$ cat config.mk
export PLATFORM = asap7
export DESIGN_NAME = uart_receiver_controller
export DESIGN_NICKNAME = d
export VERILOG_FILES = /design/src/rtl/system_controller_pkg.sv /design/src/rtl/uart_receiver_controller.sv
export SDC_FILE = /design/constraint.sdc
export NUM_CORES = 1
export LEC_CHECK = 0
export ABC_AREA = 1
export BUFFER_PORTS_ARGS = -buffer_cell BUFx2_ASAP7_75t_R
export CAP_MARGIN = 20
export CORE_MARGIN = 0.75
export CORE_UTILIZATION = 55
export CORNER = TC
export CTS_BUF_LIST = BUFx4_ASAP7_75t_R
export CTS_CLUSTER_SIZE = 16
export DETAILED_ROUTE_END_ITERATION = 8
export PLACE_DENSITY_LB_ADDON = 0.12
export RECOVER_POWER = 50
export REMOVE_ABC_BUFFERS = 1
export SLEW_MARGIN = 10
export SYNTH_ARGS = -nofsm -noshare
export SYNTH_HDL_FRONTEND = slang
export SYNTH_SLANG_ARGS = --single-unit
$ cat constraint.sdc
# times in ps, capacitances in fF
create_clock -name clk -period 280 [get_ports clk]
set_input_delay 14 -clock clk [delete_from_list [all_inputs] [get_ports clk]]
set_output_delay 14 -clock clk [all_outputs]
set_load 2 [all_outputs]
$ cat src/rtl/system_controller_pkg.sv
// Definitions shared by the UART receiver and transmitter controllers:
// command codes, fixed ALU operand addresses and the receiver FSM encoding.
package system_controller_pkg;

  localparam logic [7:0] CMD_REG_WRITE       = 8'hAA;
  localparam logic [7:0] CMD_REG_READ        = 8'hBB;
  localparam logic [7:0] CMD_ALU_OPERANDS    = 8'hCC;
  localparam logic [7:0] CMD_ALU_NO_OPERANDS = 8'hDD;

  localparam int unsigned OPERAND_A_ADDR = 0;
  localparam int unsigned OPERAND_B_ADDR = 1;

  typedef enum logic [2:0] {
    IDLE          = 3'd0,
    WRITE_ADDRESS = 3'd1,
    WRITE_DATA    = 3'd2,
    READ_ADDRESS  = 3'd3,
    OPERAND_A     = 3'd4,
    OPERAND_B     = 3'd5,
    ALU_FUNCTION  = 3'd6
  } rx_state_e;

endpackage

$ cat src/rtl/uart_receiver_controller.sv
// Decodes command bytes from the UART receiver into register-file and ALU
// strobes; every output is a flop updated one cycle after the accepted byte.
module uart_receiver_controller #(
  parameter int DATA_WIDTH         = 8,
  parameter int ADDRESS_WIDTH      = 4,
  parameter int ALU_FUNCTION_WIDTH = 4
) (
  input  logic                          clk,
  input  logic                          reset,
  input  logic [DATA_WIDTH-1:0]         received_data,
  input  logic                          received_data_valid,
  input  logic                          enable,
  output logic [ADDRESS_WIDTH-1:0]      address,
  output logic                          write_enable,
  output logic [DATA_WIDTH-1:0]         write_data,
  output logic                          read_enable,
  output logic                          ALU_enable,
  output logic [ALU_FUNCTION_WIDTH-1:0] ALU_function,
  output logic                          clock_gate_enable
);

  import system_controller_pkg::*;

  rx_state_e                     state_q, state_d;
  logic [ADDRESS_WIDTH-1:0]      address_q, address_d;
  logic                          write_enable_q, write_enable_d;
  logic [DATA_WIDTH-1:0]         write_data_q, write_data_d;
  logic                          read_enable_q, read_enable_d;
  logic                          alu_enable_q, alu_enable_d;
  logic [ALU_FUNCTION_WIDTH-1:0] alu_function_q, alu_function_d;
  logic                          clock_gate_enable_q, clock_gate_enable_d;
  logic                          gate_tail_q, gate_tail_d;

  always_ff @(posedge clk or negedge reset) begin
    if (!reset) begin
      state_q             <= IDLE;
      address_q           <= '0;
      write_enable_q      <= 1'b0;
      write_data_q        <= '0;
      read_enable_q       <= 1'b0;
      alu_enable_q        <= 1'b0;
      alu_function_q      <= '0;
      clock_gate_enable_q <= 1'b0;
      gate_tail_q         <= 1'b0;
    end else begin
      state_q             <= state_d;
      address_q           <= address_d;
      write_enable_q      <= write_enable_d;
      write_data_q        <= write_data_d;
      read_enable_q       <= read_enable_d;
      alu_enable_q        <= alu_enable_d;
      alu_function_q      <= alu_function_d;
      clock_gate_enable_q <= clock_gate_enable_d;
      gate_tail_q         <= gate_tail_d;
    end
  end

  always_comb begin
    state_d             = state_q;
    address_d           = address_q;
    write_enable_d      = 1'b0;
    write_data_d        = write_data_q;
    read_enable_d       = 1'b0;
    alu_enable_d        = 1'b0;
    alu_function_d      = alu_function_q;
    clock_gate_enable_d = clock_gate_enable_q;
    gate_tail_d         = alu_enable_q;

    // Gated clock stays on for one cycle after the ALU start strobe.
    if (gate_tail_q) clock_gate_enable_d = 1'b0;

    if (received_data_valid) begin
      case (state_q)
        IDLE: begin
          if (enable) begin
            if (received_data == DATA_WIDTH'(CMD_REG_WRITE)) begin
              state_d = WRITE_ADDRESS;
            end else if (received_data == DATA_WIDTH'(CMD_REG_READ)) begin
              state_d = READ_ADDRESS;
            end else if (received_data == DATA_WIDTH'(CMD_ALU_OPERANDS)) begin
              state_d             = OPERAND_A;
              clock_gate_enable_d = 1'b1;
              gate_tail_d         = 1'b0;
            end else if (received_data == DATA_WIDTH'(CMD_ALU_NO_OPERANDS)) begin
              state_d             = ALU_FUNCTION;
              clock_gate_enable_d = 1'b1;
              gate_tail_d         = 1'b0;
            end
          end
        end
        WRITE_ADDRESS: begin
          address_d = received_data[ADDRESS_WIDTH-1:0];
          state_d   = WRITE_DATA;
        end
        WRITE_DATA: begin
          write_data_d   = received_data;
          write_enable_d = 1'b1;
          state_d        = IDLE;
        end
        READ_ADDRESS: begin
          address_d     = received_data[ADDRESS_WIDTH-1:0];
          read_enable_d = 1'b1;
          state_d       = IDLE;
        end
        OPERAND_A: begin
          address_d      = ADDRESS_WIDTH'(OPERAND_A_ADDR);
          write_data_d   = received_data;
          write_enable_d = 1'b1;
          state_d        = OPERAND_B;
        end
        OPERAND_B: begin
          address_d      = ADDRESS_WIDTH'(OPERAND_B_ADDR);
          write_data_d   = received_data;
          write_enable_d = 1'b1;
          state_d        = ALU_FUNCTION;
        end
        ALU_FUNCTION: begin
          alu_function_d = received_data[ALU_FUNCTION_WIDTH-1:0];
          alu_enable_d   = 1'b1;
          state_d        = IDLE;
        end
        default: state_d = IDLE;
      endcase
    end
  end

  assign address           = address_q;
  assign write_enable      = write_enable_q;
  assign write_data        = write_data_q;
  assign read_enable       = read_enable_q;
  assign ALU_enable        = alu_enable_q;
  assign ALU_function      = alu_function_q;
  assign clock_gate_enable = clock_gate_enable_q;

endmodule

After elaboration in Yosys (flattened, before gate mapping)
Index checks and enable logic that the tools add are counted.
{ "classes": {"n_reduce_logical": 8, "muxes": 28, "n_eq_ne": 12} }
{ "op_table": {"columns": ["cell", "n"], "rows": [
  ["equality test 8 bit (second input constant)", 4],
  ["two-way mux 1 bit", 21],
  ["two-way mux 3 bit", 5],
  ["case mux 3 bit (4 select lines)", 1],
  ["case mux 4 bit (3 select lines)", 1],
  ["equality test 3 bit (second input constant)", 3],
  ["equality test 3 x 2 -> 1 bit (second input constant)", 2],
  ["AND reduction 2 bit", 3],
  ["!= test 5 bit (second input constant)", 1],
  ["equality test 3 x 1 -> 1 bit (second input constant)", 1],
  ["logical NOT 3 bit", 1],
  ["AND reduction 3 bit", 1],
  ["nonzero test 3 bit", 1],
  ["OR reduction 3 bit", 1],
  ["!= test 2 bit (second input constant)", 1],
  ["OR reduction 2 bit", 1]
]} }
{ "totals": {"regBits": 24, "word_cells": 57} }

Depth between registers and ports, before layout
Gate-level depths: netlist of the first run.
{ "depth": {"depth_word": 8, "ltp_mapped": 9, "depth_no_buf": 7} }

Worst setup path after synthesis of the first run
Ideal clock, no wire load.
{ "synth_path": {"path_type": "register to register", "start": "register state_q[1]", "end": "register state_q[2]", "period_less_slack_ps": 237.2, "stages_incl_launch_ff": 7, "arrival_time_ps": 212.4, "path_buffers": 0, "path_slack_ps": 42.8, "setup_ps": 24.8, "required_time_ps": 255.2, "cell_sequence": "DFFASRHQNx1 NAND2x2 NOR2x2 AO21x1 INVx2 OAI21x1 AOI21x1"} }
{ "synth_via": {"elab_chain_cells": 3, "word_cells_on_any_way": 8} }
{ "synth_rtl": {"columns": ["element", "line", "source"], "rows": [
  ["start, declared", "uart_receiver_controller.sv:24", "rx_state_e state_q, state_d;"],
  ["start signal, assigned", "uart_receiver_controller.sv:46", "state_q <= state_d;"],
  ["logical NOT 3 bit", "uart_receiver_controller.sv:73", "case (state_q)"],
  ["!= test 5 bit (no source line) or != test 2 bit (tied branches)", null, null],
  ["AND reduction 3 bit (no source line)", null, null]
]} }
Parallel ways exist; a longest one is shown, timed or not.
A chain may end at the register's enable or synchronous reset.

Worst setup path after layout of the first run
{ "layout_path": {"start": "register state_q[1]", "end": "register write_data_q[6], in the netlist write_data[6]"} }
{ "layout_via": {"elab_chain_cells": 3, "word_cells_on_any_way": 5} }
{ "layout_rtl": {"columns": ["element", "line", "source"], "rows": [
  ["equality test 3 bit or equality test 3 x 2 -> 1 bit (tied branches)", "uart_receiver_controller.sv:73", null],
  ["OR reduction 3 bit (no source line) *", null, null],
  ["AND reduction 2 bit (no source line) *", null, null],
  ["end signal, assigned", "uart_receiver_controller.sv:49", "write_data_q <= write_data_d;"],
  ["end, declared", "uart_receiver_controller.sv:27", "logic [DATA_WIDTH-1:0] write_data_q, write_data_d;"]
]} }
Mark *: on every way between the ends. The rest lies on a longest branch, timed or not.

==> results of run 1 <==
[power breakdown]
group          internal, W  total (W)  switching (W)
combinational     0.000110   0.000244       0.000134
clock            0.0000205  0.0000514      0.0000309
sequential        0.000152   0.000190      0.0000380
total             0.000282   0.000485       0.000203
[final timing paths]
check	from	to	slack, ps	cells after the start
max in group asynchronous	reset	ALU_function[1]$_DFFE_PN0P_	249	3
min in group clk	received_data[3]	ALU_function[3]$_DFFE_PN0P_	2	3
setup / recovery	state_q[1]$_DFFE_PN0P_	write_data[6]$_DFFE_PN0P_	28	4
setup reg to reg	state_q[1]$_DFFE_PN0P_	write_data[6]$_DFFE_PN0P_	28	4
hold / removal	reset	state_q[1]$_DFFE_PN0P_	2	3
hold reg to reg	ALU_enable$_DFF_PN0_	gate_tail_q$_DFF_PN0_	54	1
[layer usage]
layer	up-vias	wire, um	track usage, %
M1	544	-	-
M2	748	117	16.6
M3	79	173	17.8
M4	21	31	2.21
M5	0	12	2.49
M6	0	0	0
M7	-	0	0
[registers in the layout (all words and copies together), names as in the netlist]
| signal | flops |
|---|---|
| gate_tail_q | 1 |
| clock_gate_enable | 1 |
| state_q | 3 |
| ALU_enable | 1 |
| address | 4 |
| ALU_function | 4 |
| write_data | 8 |
| read_enable | 1 |
| write_enable | 1 |
[final cells by class]
cell class              count  area [um2]
clock inverters             1      0.0583
repair buffers             47        3.44
tie cells                  24        1.05
clock buffers               3       0.306
fillers                   181        8.75
flip-flops and latches     24        9.10
multi-input cells          78        8.11
inverters                  33        1.65
well taps                  42        1.22
[placed cells by master (no fill, tap or decap), types with 5 or more instances in the layout]
master	Yosys	routed
DFFASRHQNx1	24	24
AOI21x1	5	5
TIEHIx1	1	24
NAND2x1	14	14
AO21x1	14	14
NOR2x1	16	16
BUFx2	0	46
INVx1	27	27
[kinds of logic (layout without fill, tap and decap cells)]
| logic type | Yosys count | in the layout | share of synthesized area [%] |
|---|---|---|---|
| AND/OR/NAND/NOR | 48 | 48 | 25.0 |
| buffers and inverters | 37 | 84 | 12.8 |
| AO/OA/AOI/OAI | 29 | 29 | 15.2 |
| flip-flops | 24 | 24 | 46.0 |
| other | 1 | 24 | 0.221 |
| XOR/XNOR | 1 | 1 | 0.811 |
[through the flow]
step,hold slack (ps),utilization [%],area (um2)
2_1_floorplan,-7.16,-,19.9
3_3_place_gp,34.0,69.7,23.5
3_5_place_dp,34.7,69.7,23.5
4_1_cts,0.122,73.8,24.9
5_1_grt,1.32,74.0,24.9
6_report,1.59,74.0,24.9
[repair_timing]
item,CTS,global route
setup endpoints to repair,0,0
hold buffers,14,1
endpoints found under the hold margin,41,1
[worst max-delay path: stages, from the launching register on]
cell         delay (ps)
DFFASRHQNx1          91
INVx3                24
AND3x1               28
OA21x2               53
AO21x2               35
==> results.py, run 1 <==
metrics = {
    "status": {
        "status": "completed",
    },
    "logic_synthesis": {
        "mappedNetlistArea_um2": 19.8,
        "synth_cell_type_count": 26,
        "syn_inst": 140,
        "synth_warnings": 1,
        "yosysTopAreaCellShare_pct": 46.0,
        "yosys-top-cells-count": "INVx1, DFFASRHQNx1, NOR2x1",
        "synthArstFlopShare_pct": 100,
        "dominantRegCellSynth": "DFFASRHQNx1",
        "yosys.area.top_type": "DFFASRHQNx1",
        "yosys.cell_count.top_type": "INVx1",
        "syn_area_per_cell_um2": 0.141,
        "netlist_top_cells_area": "DFFASRHQNx1, NOR2x1, AO21x1",
        "ys_ff_latch": 24,
        "ys_seq_area_share_pct": 46.0,
    },
    "timing": {
        "period_minus_slack_ps": 252,
        "finalClockSkew_ps": 2.62,
        "fin_ws_ps": 28.1,
        "worst_pin_slew_ps": 107,
        "fmax_mhz": 3970,
        "relSlewSlack_pct": 66.6,
        "finalSetupViolCount": 0,
        "finalSetupTns_ps": 0,
        "rsz0062_at_grt": "no",
        "drv_slew": 0,
        "timing.final.crit_share_pct": 90.0,
        "finalHoldViolations": 0,
    },
    "grt": {
        "grt_pass1_wl_um": 594,
        "grt_max_degree": 25,
        "grt.total_usage_pct": 8.05,
        "grt_pass1_vias": 1419,
        "grt_overflow": 0,
    },
    "route": {
        "drc_errors": 0,
        "finalWirelength_um": 334,
        "via_per_inst": 5.52,
        "vias": 1392,
        "drt_iter0_drc": 15,
        "first_pass_iters": 2,
        "postRouteAntennaNets": 0,
        "wl_per_cell_um": 1.33,
    },
    "setup_path": {
        "cp-end-kind": "flop",
        "arrival_ps": 290,
        "required_ps": 318,
        "crit_path_start_kind": "flop",
        "path_max_fanout": 17,
        "criticalPathCategory": "reg -> reg",
    },
    "finish": {
        "area_delta_synth_final_pct": 26.1,
        "diodes": 0,
        "finalNetCount": 223,
        "fin_cells": 252,
        "drive_gt1_share_pct": 31.9,
    },
    "power": {
        "cellLeakagePower_nw": 15.0,
        "p_total_w": 0.000485,
        "ir_worst_vdd_mv": 5.67,
        "powerDensity_nw_per_um2": 19500,
    },
    "clock_tree": {
        "htree_levels": 1,
        "cts_sinks": 24,
        "cts_tree": "done",
        "cts.repair.resized": 0,
        "cts_setup_buffers": 0,
        "clk_pin_slew_ps": 26,
        "cts-root-buf": "BUFx4",
        "cts_buffers": 3,
        "insertion_delay_ps": 53,
        "cts_buffer_depth": 2,
    },
    "die": {
        "die_w_um": 7.50,
        "core_um2": 33.7,
        "die-area_um2": 56.2,
        "start_util_pct": 58.7,
        "ios": 32,
        "die_h_um": 7.50,
        "fp-row-count": 21,
    },
    "worst_hold_path": {
        "hp-class": "in -> async",
    },
    "placed_design": {
        "pre_cts_ws_ps": 28.5,
        "dp_hpwl_um": 260,
        "gp_congestion": 0.500,
        "io_buffers": 31,
        "placedCellCount": 233,
    },
    "flow_run": {
        "cap_violations": 0,
    },
}
No activity file was read; power rests on OpenSTA's default activity.
==> run 2, diff against run 1 <==
==> constraint.sdc (replaced) <==
# times in ps, capacitances in fF
create_clock -name clk -period 320 [get_ports clk]
set_input_delay 16 -clock clk [delete_from_list [all_inputs] [get_ports clk]]
set_output_delay 16 -clock clk [all_outputs]
set_load 2 [all_outputs]
==> results.py, run 2 (synthesized netlist as in run 1, its figures left out) <==
metrics = {
    "setup_path": {
        "path_max_fanout": 17,
        "critPathMaxStageDelay_ps": 105,
        "crit_path_top_delay_cell": "DFFASRHQNx1",
        "critPathTopFamily": "flip-flops",
        "cp-end-kind": "flop",
        "criticalPathCategory": "reg -> reg",
        "arrival_ps": 300,
        "crit_path_start_kind": "flop",
        "worst-path-buf-inv": 2,
        "rrSetupSlack_ps": 58,
        "required_ps": 358,
        "crit_chain": "INVx8, NAND2x2, INVx3, OA21x2, NOR2x1, AO21x1",
    },
    "timing": {
        "holdWs_ps": -0.180,
        "period_minus_slack_ps": 262,
        "timing.final.crit_share_pct": 81.8,
        "finalSetupViolCount": 0,
        "fmax_mhz": 3820,
        "finalHoldViolations": 1,
        "worst_pin_slew_ps": 109,
        "finalSetupTns_ps": 0,
        "drv_slew": 0,
        "rsz0062_at_grt": "no",
        "relSlewSlack_pct": 65.8,
        "finalClockSkew_ps": 2.82,
    },
    "worst_hold_path": {
        "hp-class": "in -> reg",
    },
    "die": {
        "ios": 32,
        "start_util_pct": 58.7,
        "fp-row-count": 21,
        "core_um2": 33.7,
        "die-area_um2": 56.2,
        "die_h_um": 7.50,
        "die_w_um": 7.50,
    },
    "placed_design": {
        "placedCellCount": 232,
        "dp_hpwl_um": 251,
        "io_buffers": 31,
        "gp_congestion": 0.496,
    },
    "grt": {
        "grt_pass1_vias": 1336,
        "grt_overflow": 0,
        "grt_max_degree": 25,
        "grt.total_usage_pct": 7.89,
        "grt_pass1_wl_um": 569,
    },
    "status": {
        "status": "finished, violations left",
        "violations": "negative hold slack",
    },
    "route": {
        "postRouteAntennaNets": 0,
        "first_pass_iters": 2,
        "vias": 1372,
        "drt_iter0_drc": 18,
        "drc_errors": 0,
        "finalWirelength_um": 324,
        "wl_per_cell_um": 1.30,
        "via_per_inst": 5.51,
    },
    "finish": {
        "diodes": 0,
        "drive_gt1_share_pct": 30.9,
        "area_delta_synth_final_pct": 25.0,
        "final_core_util_pct": 73.4,
        "final_common_cell": "BUFx2",
        "finalNetCount": 220,
        "mostFrequentLayoutCells": "BUFx2, INVx1, DFFASRHQNx1, TIEHIx1, NOR2x1",
        "fin_cells": 249,
        "largest_reg_flops": 8,
    },
    "clock_tree": {
        "insertion_delay_ps": 54,
        "cts_setup_buffers": 0,
        "cts_sinks": 24,
        "cts_buffer_depth": 2,
        "cts_tree": "done",
        "cts-root-buf": "BUFx4",
        "cts_buffers": 3,
        "cts.repair.resized": 0,
        "clk_pin_slew_ps": 26,
        "htree_levels": 1,
    },
    "power": {
        "cellLeakagePower_nw": 14.8,
        "powerDensity_nw_per_um2": 17100,
        "p_total_w": 0.000422,
        "ir_worst_vdd_mv": 5.32,
    },
    "flow_run": {
        "cap_violations": 0,
    },
}
[run 2: path summary, 6_finish.rpt]
kind,endpoint,from,cells past startpoint
worst max-delay path,write_data[3]$_DFFE_PN0P_,state_q[2]$_DFFE_PN0P_,6
min in group asynchronous,state_q[0]$_DFFE_PN0P_,reset,3
worst min register to register,gate_tail_q$_DFF_PN0_,ALU_enable$_DFF_PN0_,1
max in group asynchronous,write_data[3]$_DFFE_PN0P_,reset,3
worst max register to register,write_data[3]$_DFFE_PN0P_,state_q[2]$_DFFE_PN0P_,6
worst min-delay path,read_enable$_DFF_PN0_,received_data_valid,3
[run 2: report_power, final]
part	leakage (nW)	internal [W]	switching, W
sequential	3.93	0.000133	0.0000347
combinational	10.4	0.0000938	0.000115
clock	0.435	0.0000184	0.0000274
total	14.8	0.000245	0.000178
[run 2: cell type report]
class | instances | area (um2)
timing repair buffer | 44 | 3.21
sequential | 24 | 9.10
clock buffer | 3 | 0.306
fill | 178 | 8.97
multi-input combinational | 78 | 8.11
tie | 24 | 1.05
tap | 42 | 1.22
clock inverter | 1 | 0.0729
inverter | 33 | 1.65
[run 2: repair_timing]
item | in CTS | in global routing
endpoints found under the setup margin | 0 | 0
hold endpoints to repair | 41 | 0
hold buffers | 13 | 0
[run 2: layer usage]
layer | track usage (%) | wire [um]
M2 | 16.8 | 112
M7 | 0 | 0
M6 | 0 | 0
M3 | 16.2 | 161
M4 | 2.21 | 32
M5 | 3.50 | 17
[run 2: tightest hold or removal path, cell delays in order]
cell and delay, ps:
BUFx2 15, BUFx2 21, AND4x1 19
[run 2: stage by stage]
step / worst slack (ps) / cell area, um2
global placement: 66.8 / 23.4
finish: 58.1 / 24.7
global route: 52.1 / 24.7
floorplan: 79.7 / 19.9
CTS: 61.5 / 24.7
detailed placement: 65.1 / 23.4
==> run 3, diff against run 2 <==
==> constraint.sdc (replaced) <==
# times in ps, capacitances in fF
create_clock -name clk -period 269 [get_ports clk]
set_input_delay 13.45 -clock clk [delete_from_list [all_inputs] [get_ports clk]]
set_output_delay 13.45 -clock clk [all_outputs]
set_load 2 [all_outputs]
==> results.py, run 3 (synthesized netlist as in run 1, its figures left out) <==
metrics = {
    "setup_path": {
        "cp-end-kind": "flop",
        "crit_path_start_kind": "flop",
        "crit_cells": 6,
        "path_max_fanout": 17,
        "crit_path_top_delay_cell": "DFFASRHQNx1",
        "r2r_cells": 6,
        "criticalPathCategory": "reg -> reg",
        "worst-path-buf-inv": 2,
        "required_ps": 307,
        "critPathMaxStageDelay_ps": 95,
        "arrival_ps": 290,
        "critPathTopFamily": "flip-flops",
        "crit_chain": "INVx8, NAND2x2, INVx3, OA21x2, NOR2x1, AO21x1",
    },
    "status": {
        "status": "completed",
    },
    "finish": {
        "diodes": 0,
        "area_delta_synth_final_pct": 27.0,
        "finalNetCount": 225,
        "largest_reg_flops": 8,
        "multi_input_area_um2": 8.11,
        "design_area_um2": 25.1,
        "drive_gt1_share_pct": 32.5,
        "fillCellCount": 203,
        "seq_area_um2": 9.10,
        "final_common_cell": "BUFx2",
        "mostFrequentLayoutCells": "BUFx2, INVx1, DFFASRHQNx1, TIEHIx1, NOR2x1",
    },
    "timing": {
        "worst_pin_slew_ps": 105,
        "fmax_mhz": 3970,
        "finalSetupViolCount": 0,
        "finalClockSkew_ps": 3.53,
        "drv_slew": 0,
        "timing.final.crit_share_pct": 93.5,
        "finalSetupTns_ps": 0,
        "period_minus_slack_ps": 252,
        "rsz0062_at_grt": "no",
        "relSlewSlack_pct": 67.2,
        "finalHoldViolations": 0,
    },
    "die": {
        "start_util_pct": 58.7,
        "core_um2": 33.7,
        "die-area_um2": 56.2,
        "die_h_um": 7.50,
        "die_w_um": 7.50,
        "fp-row-count": 21,
        "ios": 32,
    },
    "route": {
        "via_per_inst": 5.39,
        "wl_per_cell_um": 1.33,
        "drt_iter0_drc": 22,
        "finalWirelength_um": 337,
        "first_pass_iters": 2,
        "vias": 1368,
        "postRouteAntennaNets": 0,
        "drc_errors": 0,
    },
    "clock_tree": {
        "insertion_delay_ps": 54,
        "cts_buffers": 3,
        "cts_tree": "done",
        "cts-root-buf": "BUFx4",
        "htree_levels": 1,
        "cts_sinks": 24,
        "cts_setup_buffers": 0,
        "clk_pin_slew_ps": 28,
        "cts_buffer_depth": 2,
    },
    "power": {
        "powerDensity_nw_per_um2": 20300,
        "cellLeakagePower_nw": 15.2,
        "ir_worst_vdd_mv": 6.76,
    },
    "placed_design": {
        "io_buffers": 31,
        "gp_congestion": 0.503,
        "dp_hpwl_um": 266,
        "dpl-instance-area_um2": 23.6,
    },
    "grt": {
        "grt_overflow": 0,
        "grt_pass1_vias": 1372,
        "grt.total_usage_pct": 7.95,
        "grt_pass1_wl_um": 585,
        "grt_max_degree": 25,
    },
    "flow_run": {
        "cap_violations": 0,
    },
    "worst_hold_path": {
        "hp-class": "in -> async",
    },
}
## run 3: changes by cell type in the layout (fill, tap and decap cells not counted), sizes merged
cell and change:
BUF +5
## run 3: final cells by class
type	count	share of cell area, %
inverters	33	6.56
repair buffers	49	14.3
multi-input cells	78	32.3
clock buffers	3	1.22
well taps	42	4.88
clock inverters	1	0.290
flip-flops and latches	24	36.2
tie cells	24	4.18
## run 3: per-stage QoR
| step | power, W | hold slack (ps) | instances | utilization [%] | setup WS (ps) |
|---|---|---|---|---|---|
| floorplan | 0.000384 | -7.71 | 159 | - | 28.7 |
| global placement | 0.000450 | 33.1 | 234 | 70.0 | 26.4 |
| detailed placement | 0.000456 | 33.7 | 234 | 70.0 | 21.9 |
| CTS | 0.000513 | 0.709 | 253 | 74.3 | 21.0 |
| global route | 0.000532 | 1.08 | 254 | 74.5 | 10.7 |
| finish | 0.000510 | 0.0863 | 254 | 74.5 | 17.4 |
## run 3: final timing paths
kind                            slack (ps)                     endpoint              startpoint
worst max-delay path                    17    write_data[5]$_DFFE_PN0P_  state_q[2]$_DFFE_PN0P_
worst min-delay path                  0.09       state_q[0]$_DFFE_PN0P_                   reset
worst max register to register          17    write_data[5]$_DFFE_PN0P_  state_q[2]$_DFFE_PN0P_
worst min register to register          54        gate_tail_q$_DFF_PN0_    ALU_enable$_DFF_PN0_
max in group asynchronous              241  ALU_function[1]$_DFFE_PN0P_                   reset
min in group clk                         1    write_data[5]$_DFFE_PN0P_        received_data[5]
## run 3: worst register-to-register path, delay by kind of cell (launching register included)
family,cells,stage delay [ps]
AOI/OAI and AO/OA,2,70
buffers and inverters,2,30
DFF,1,95
and+or+nand+nor,2,39
## run 3: report_power, final
| part | internal, W | leakage [nW] | switching [W] |
|---|---|---|---|
| clock | 0.0000219 | 0.435 | 0.0000334 |
| sequential | 0.000158 | 3.93 | 0.0000396 |
| combinational | 0.000117 | 10.9 | 0.000141 |
## run 3: repair_timing
item | in CTS | in global routing
endpoints found under the hold margin | 42 | 1
hold buffers | 15 | 1
resized for setup | 0 | 0
## run 3: metal layers
metal / vias up / part of all wire (%) / wire length (um) / GRT usage (%)
M7: - / 0 / 0 / 0
M6: 0 / 0 / 0 / 0
M5: 0 / 4.2 / 14 / 2.10
M4: 18 / 5.6 / 19 / 2.06
M3: 53 / 52 / 176 / 17.3
M2: 749 / 37 / 126 / 17.1
M1: 548 / - / - / -
